--- config.mk ---
export PLATFORM = asap7
export DESIGN_NAME = iram_init_sequencer
export DESIGN_NICKNAME = d
export VERILOG_FILES = /design/src/rtl/iram_init_sequencer.sv
export SDC_FILE = /design/constraint.sdc
export NUM_CORES = 1
export LEC_CHECK = 0
export ABC_CLOCK_PERIOD_IN_PS = 660
export BUFFER_PORTS_ARGS = -buffer_cell BUFx4_ASAP7_75t_R
export CORE_MARGIN = 0.5
export CORE_UTILIZATION = 42
export CORNER = TC
export DETAILED_ROUTE_END_ITERATION = 10
export PLACE_DENSITY_LB_ADDON = 0.3
export SYNTH_ARGS = -nofsm -noshare
export SYNTH_HDL_FRONTEND = slang
export SYNTH_SLANG_ARGS = --single-unit
--- constraint.sdc ---
# times in ps, capacitances in fF
create_clock -name CLK -period 660 [get_ports CLK]
set_input_delay 33 -clock CLK [delete_from_list [all_inputs] [get_ports CLK]]
set_output_delay 33 -clock CLK [all_outputs]
set_load 0.5 [all_outputs]
--- src/rtl/iram_init_sequencer.sv ---
// iram_init_sequencer: boot-time loader that streams 9-bit words into the instruction RAM init port.
// Optional checksum stage is compiled in with `define IRAM_INIT_CHECKSUM_EN.
// Ports:
//   CLK, RESET        clock, synchronous active-high reset
//   START             single-cycle pulse that begins a load (ignored while BUSY)
//   S_VALID/S_DATA    source word stream; S_READY high when a word is accepted
//   INITADDR/INITDATA RAM init address/data, held after the strobe
//   INITDATVAL        one-cycle RAM write strobe
//   INITDONE          load complete, RAM handed to the core
//   BUSY              load in progress (LOAD, WRITE or CHECK)
//   ERROR             sticky load failure (timeout or checksum)
//   WCOUNT            words written in the current load
module iram_init_sequencer #(
    parameter int INITWIDTH = 7,
    parameter int NWORDS    = 128,
    parameter int TIMEOUT   = 4096,
    parameter int TOWIDTH   = 13
) (
    input  logic                 CLK,
    input  logic                 RESET,
    input  logic                 START,
    input  logic                 S_VALID,
    input  logic [8:0]           S_DATA,
    output logic                 S_READY,
    output logic [INITWIDTH-1:0] INITADDR,
    output logic [8:0]           INITDATA,
    output logic                 INITDATVAL,
    output logic                 INITDONE,
    output logic                 BUSY,
    output logic                 ERROR,
    output logic [INITWIDTH:0]   WCOUNT
);
    localparam logic [INITWIDTH:0] LP_NWORDS = (INITWIDTH+1)'(NWORDS);
    localparam logic [TOWIDTH-1:0] LP_TOLAST = TOWIDTH'(TIMEOUT - 1);

    typedef enum logic [2:0] {
        IDLE,
        LOAD,
        WRITE,
`ifdef IRAM_INIT_CHECKSUM_EN
        CHECK,
`endif
        DONE,
        ERR
    } state_t;

    state_t               r_state, w_next;
    logic [INITWIDTH:0]   r_wcount;
    logic [INITWIDTH-1:0] r_addr;
    logic [8:0]           r_data;
    logic                 r_datval, r_done, r_error;
    logic [TOWIDTH-1:0]   r_to;
    logic                 w_hs, w_to, w_last, w_start, w_wait;
`ifdef IRAM_INIT_CHECKSUM_EN
    logic [8:0]           r_sum;
    assign w_wait = r_state == LOAD || r_state == CHECK;
`else
    assign w_wait = r_state == LOAD;
`endif

    assign S_READY    = w_wait;
    assign BUSY       = w_wait || r_state == WRITE;
    assign w_hs       = S_VALID && S_READY;
    // Counter is compared one short of TIMEOUT so ERR is entered on the TIMEOUT-th idle cycle
    assign w_to       = (TIMEOUT != 0) && (r_to == LP_TOLAST);
    assign w_last     = (r_wcount + 1'b1) == LP_NWORDS;
    assign w_start    = START && (r_state == IDLE || r_state == DONE || r_state == ERR);
    assign INITADDR   = r_addr;
    assign INITDATA   = r_data;
    assign INITDATVAL = r_datval;
    assign INITDONE   = r_done;
    assign ERROR      = r_error;
    assign WCOUNT     = r_wcount;

    always_ff @(posedge CLK) begin
        if (RESET) r_state <= IDLE;
        else       r_state <= w_next;
    end

    always_comb begin
        w_next = r_state;
        case (r_state)
            IDLE:    w_next = START ? LOAD : IDLE;
            LOAD:    w_next = w_hs ? WRITE : (w_to ? ERR : LOAD);
`ifdef IRAM_INIT_CHECKSUM_EN
            WRITE:   w_next = w_last ? CHECK : LOAD;
            CHECK:   w_next = w_hs ? ((S_DATA == r_sum) ? DONE : ERR) : (w_to ? ERR : CHECK);
`else
            WRITE:   w_next = w_last ? DONE : LOAD;
`endif
            DONE:    w_next = START ? LOAD : DONE;
            ERR:     w_next = START ? LOAD : ERR;
            default: w_next = IDLE;
        endcase
    end

    // Status outputs are registered from the next state so they line up with the state they describe
    always_ff @(posedge CLK) begin
        if (RESET) begin
            r_wcount <= '0;
            r_addr   <= '0;
            r_data   <= '0;
            r_datval <= 1'b0;
            r_done   <= 1'b0;
            r_error  <= 1'b0;
            r_to     <= '0;
`ifdef IRAM_INIT_CHECKSUM_EN
            r_sum    <= '0;
`endif
        end else begin
            r_datval <= w_next == WRITE;
            r_done   <= w_next == DONE;
            r_error  <= w_next == ERR;
            if (w_start) begin
                r_wcount <= '0;
                r_to     <= '0;
`ifdef IRAM_INIT_CHECKSUM_EN
                r_sum    <= '0;
`endif
            end
            if (r_state == LOAD && w_hs) begin
                r_data <= S_DATA;
                r_addr <= r_wcount[INITWIDTH-1:0];
                r_to   <= '0;
            end else if (w_wait) begin
                r_to <= r_to + 1'b1;
            end
            if (r_state == WRITE) begin
                r_wcount <= r_wcount + 1'b1;
`ifdef IRAM_INIT_CHECKSUM_EN
                r_sum    <= r_sum + r_data;
`endif
            end
        end
    end
endmodule
Yosys cells after proc, flatten, opt, wreduce, memory -nomap -nowiden

Index checks and enable logic that the tools add are counted.

Bits in registers: 43
Output and inout bits: 29
Word-level logic and storage cells: 40

Add/sub/neg operators: 2
Equal/unequal tests: 9
Mux-type cells: 11
Reductions and logical operators: 10

Operators with widths:

| kind                    | number |
|---|---|
| $mux W13                | 2 |
| $mux W8                 | 2 |
| $pmux W3 S5             | 1 |
| $add A13 B1 Y13 const B | 1 |
| $eq A13 B12 Y1 const B  | 1 |
| $eq A3 B2 Y1 const B    | 4 |
| $mux W3                 | 3 |
| $add A8 B1 Y8 const B   | 1 |
| $eq A8 B8 Y1 const B    | 1 |
| $eq A3 B3 Y1 const B    | 2 |
| $mux W2                 | 2 |
| $reduce_bool A2 Y1      | 2 |
| $eq A3 B1 Y1 const B    | 1 |
| $logic_and A1 B1 Y1     | 3 |
| $logic_not A3 Y1        | 1 |
| $logic_or A1 B1 Y1      | 3 |
| $reduce_or A2 Y1        | 1 |
| $mux W1                 | 1 |

Depth between registers and ports, before layout

Depth after elaboration: 6
Depth in mapped cells: 8
Gate-level depth less buffers: 6

Worst setup path before layout

OpenSTA, ideal clock, no wires.

Kind: register to register
Start: register r_to[4]
End: register r_to[11]
Library setup time: 17.7 ps
Arrival: 270.7 ps
Required time: 642.3 ps
Slack: 371.6 ps
Stages on the path, launching flop included: 7
Period minus slack after synthesis: 288.4 ps
Path through: DFFHQNx1 > OR5x1 > OR4x1 > BUFx3 > OR5x1 > NOR2x1 > OA21x2

Cells in the longest elaborated chain, start to end: 2

RTL lines:

| item                   | RTL line | source |
|---|---|---|
| from (decl)            | 52       | `logic [TOWIDTH-1:0] r_to;` |
| from (signal assigned) | 126      | `r_to <= r_to + 1'b1;` |
| $add A13 B1 Y13        | 126      |  |
| $mux W13               | 125      | `end else if (w_wait) begin` |

Every way passes these cells.
A chain may end at the register's enable or synchronous reset.

Worst setup path after layout

Start: register r_state[1]
End: register r_to[5]

Cells in the longest elaborated chain, start to end: 5
Elaborated cells between the ends (all ways): 12
Classes of those cells: eq/ne (3); mux (1); reduce/logical (8)

RTL lines:

| item                                             | RTL line | source |
|---|---|---|
| from (decl)                                      | 47       | `state_t r_state, w_next;` |
| from (signal assigned)                           | 77       | `else r_state <= w_next;` |
| $eq A3 B2 Y1 or $logic_not A3 Y1 (tied branches) | 67       | `assign w_start = START && (r_state == IDLE \|\| r_state == DONE \|\| r_state == ERR);` |
| $logic_or A1 B1 Y1 (2 in a row)                  | 67       |  |
| $logic_and A1 B1 Y1                              | 67       |  |
| $reduce_bool A2 Y1 (no line)                     | --       |  |

Several ways; a longest one is shown, not always the timed one.

==> reports/summary.txt <==
critical-path cell list: INVx1, OR3x1, INVx1, AOI21x1, OA211x2
commonest non-fill, non-tap cells in the layout: DFFHQNx1, BUFx4, INVx1, AO22x1, BUFx2
initial drt markers: 11
fraction of layout instances using a drive strength above 1: 30.9%
Hold Slack: 6.51 ps
largest net degree at the start of global routing: 26
root buffer cell: BUFx2
Arrival @ worst endpoint: 414 ps
Leakage: 0.0324 µW
outcome: finished clean
first-pass GRT wire length: 775 µm
setup violators final: 0
WL/cell: 1.49 µm
Post-CTS Setup Repair Bufs: 0
Worst-path clk slew: 38 ps
most frequent CP cell: INVx1
flop-to-flop setup slack: 300 ps
most common cell after layout, fill and taps aside: DFFHQNx1
final wirelength: 478 µm
Relative slew margins: 56.7%
RSZ-0062 raised after global routing: false
CP max stage delay: 75 ps
HP Class: in -> reg
PD cells: 4150 nW/µm²
gr ovfl total: 0
largest area contributor in the netlist: DFFHQNx1
GR Util M2: 18.7%
ranking of synthesized cells by area: DFFHQNx1, AO22x1, INVx1, OR3x1, AOI21x1
post-DR vias/cell: 6.28
global route hottest layer: M2
area grow syn2layout: 24.5%
Synth top area share: 44.2%
# fillers: 322
Die ar.: 83.2 µm²
Die H: 9.12 µm
CP max-delay cell: DFFHQNx1
syn_area_per_cell: 0.130 µm²
Mapped Cells: 213
WP data required: 715 ps
routing usage on M3: 13.0%
Post-Syn Area: 27.7 µm²
Synthesized Nets: 226
PortBufs: 41
Core ar.: 63.0 µm²
GRT Util Overall: 7.58%
Max clock buf depth: 2
nets: 274
Seq/Total Area, Yosys: 44.2%
n_diodes: 0
Pre-antenna DRT Iters: 3
Synth warnings: 1
f_max: 2.78 GHz
CTS tree: done
Die Span X: 9.12 µm
Slew @ Worst Pin: 139 ps
I/O pin count: 42
antenna-violating nets left: 0
crit share post-route: 54.5%
aggregate negative setup slack: 0 ps
CTS buffer count: 5
final hold violations: 0
crit path max fanout: 25
Clock Skew: 4.30 ps
post-CTS sizing: 0
Yosys reg bits: 42
DP HPWL: 341 µm
Critical Path Source Type: register
Max Slew Vio Count: 0
RePlAce Congestion: 0.504
drt drc: 0
htree depth: 2
CP Capture Type: register
CTS Sinks: 42
maximum VDD drop: 1.60 mV
vias in the first global route: 1753
total of max-cap violations: 0
via count: 2011
row cnt: 29
GR Util M4: 3.24%
crit path kind: reg -> reg
Clock Latency Late Sink: 55 ps
Initial Util: 43.9%
Cell variety after synth: 26
crit path time final: 360 ps
==> worst max-delay path: cells and delay by family, from the launching register on <==
family | cells | cell delay (ps)
AOI/OAI and AO/OA | 2 | 133
buffers and inverters | 2 | 89
DFF | 1 | 75
and+or+nand+nor | 1 | 60
==> registers in the layout, summed over array words and instances (netlist names) <==
register,count
ERROR,1
INITADDR,7
INITDATA,9
INITDATVAL,1
INITDONE,1
WCOUNT,8
r_state,2
r_to,13
==> cell families (layout without fill, tap and decap cells) <==
| family | Yosys count | count (layout) | share of synthesized area, % |
|---|---|---|---|
| xor gates and xnor gates | 1 | 1 | 0.579 |
| AOI/OAI and AO/OA | 57 | 57 | 24.4 |
| DFF | 42 | 42 | 44.2 |
| and+or+nand+nor | 64 | 64 | 21.7 |
| buffers and inverters | 49 | 98 | 9.00 |
==> final cells by class <==
class	count	area, µm²	share of cell area (%)
multi-input cells	122	12.9	37.6
flip-flops and latches	42	12.2	35.5
repair buffers	51	4.91	14.3
inverters	39	1.72	4.99
well taps	58	1.69	4.91
clock buffers	7	0.875	2.54
clock inverters	1	0.0729	0.212
==> Yosys cell counts (all sizes together) <==
master   n
OR4     10
NAND2    8
NOR2     6
NAND3    1
OR3     14
AOI221   1
AO21     8
AOI211   2
AND4     3
OR2      2
DFFHQN  42
AND2     5
AO221    1
AO22    16
NOR3     1
AND3    11
OAI21    6
OR5      3
AOI21   10
XNOR2    1
INV     39
OA211    5
BUF     10
OA21     8
==> worst paths after layout <==
path,startpoint,end,depth (start not counted)
hold / removal,START,ERROR,3
setup / recovery,r_state[1],r_to[5],5
setup reg to reg,r_state[1],r_to[5],5
hold reg to reg,INITDATA[7],INITDATA[7],2
==> power breakdown <==
| part | internal [µW] | total [µW] | switching, µW |
|---|---|---|---|
| clock | 24.8 | 50.1 | 25.3 |
| combinational | 7.51 | 15.6 | 8.02 |
| sequential | 76.5 | 77.4 | 0.885 |
| total | 109 | 143 | 34.2 |
==> metrics by stage <==
step                      instances  total power (µW)  instance area, µm²  utilization (%)  setup WS, ps
after global placement          302              95.4                32.8             52.0           320
after floorplan                 213              90.8                27.7                -           372
after CTS                       320               144                34.5             54.7           304
after global routing            320               147                34.5             54.7           285
final                           320               143                34.5             54.7           300
after detailed placement        302              95.5                32.8             52.0           309
==> what timing repair did <==
| item | CTS | global route |
|---|---|---|
| hold buffers | 10 | 0 |
| setup endpoints to repair | 0 | 0 |
| hold endpoints to repair | 14 | 0 |
==> metal layers <==
metal | part of all wire, % | wire length [µm]
M2 | 44 | 212
M3 | 43 | 204
M4 | 10 | 50
M5 | 2.3 | 11
M6 | 0 | 0
M7 | 0 | 0
Power figures use the tool's default switching activity.
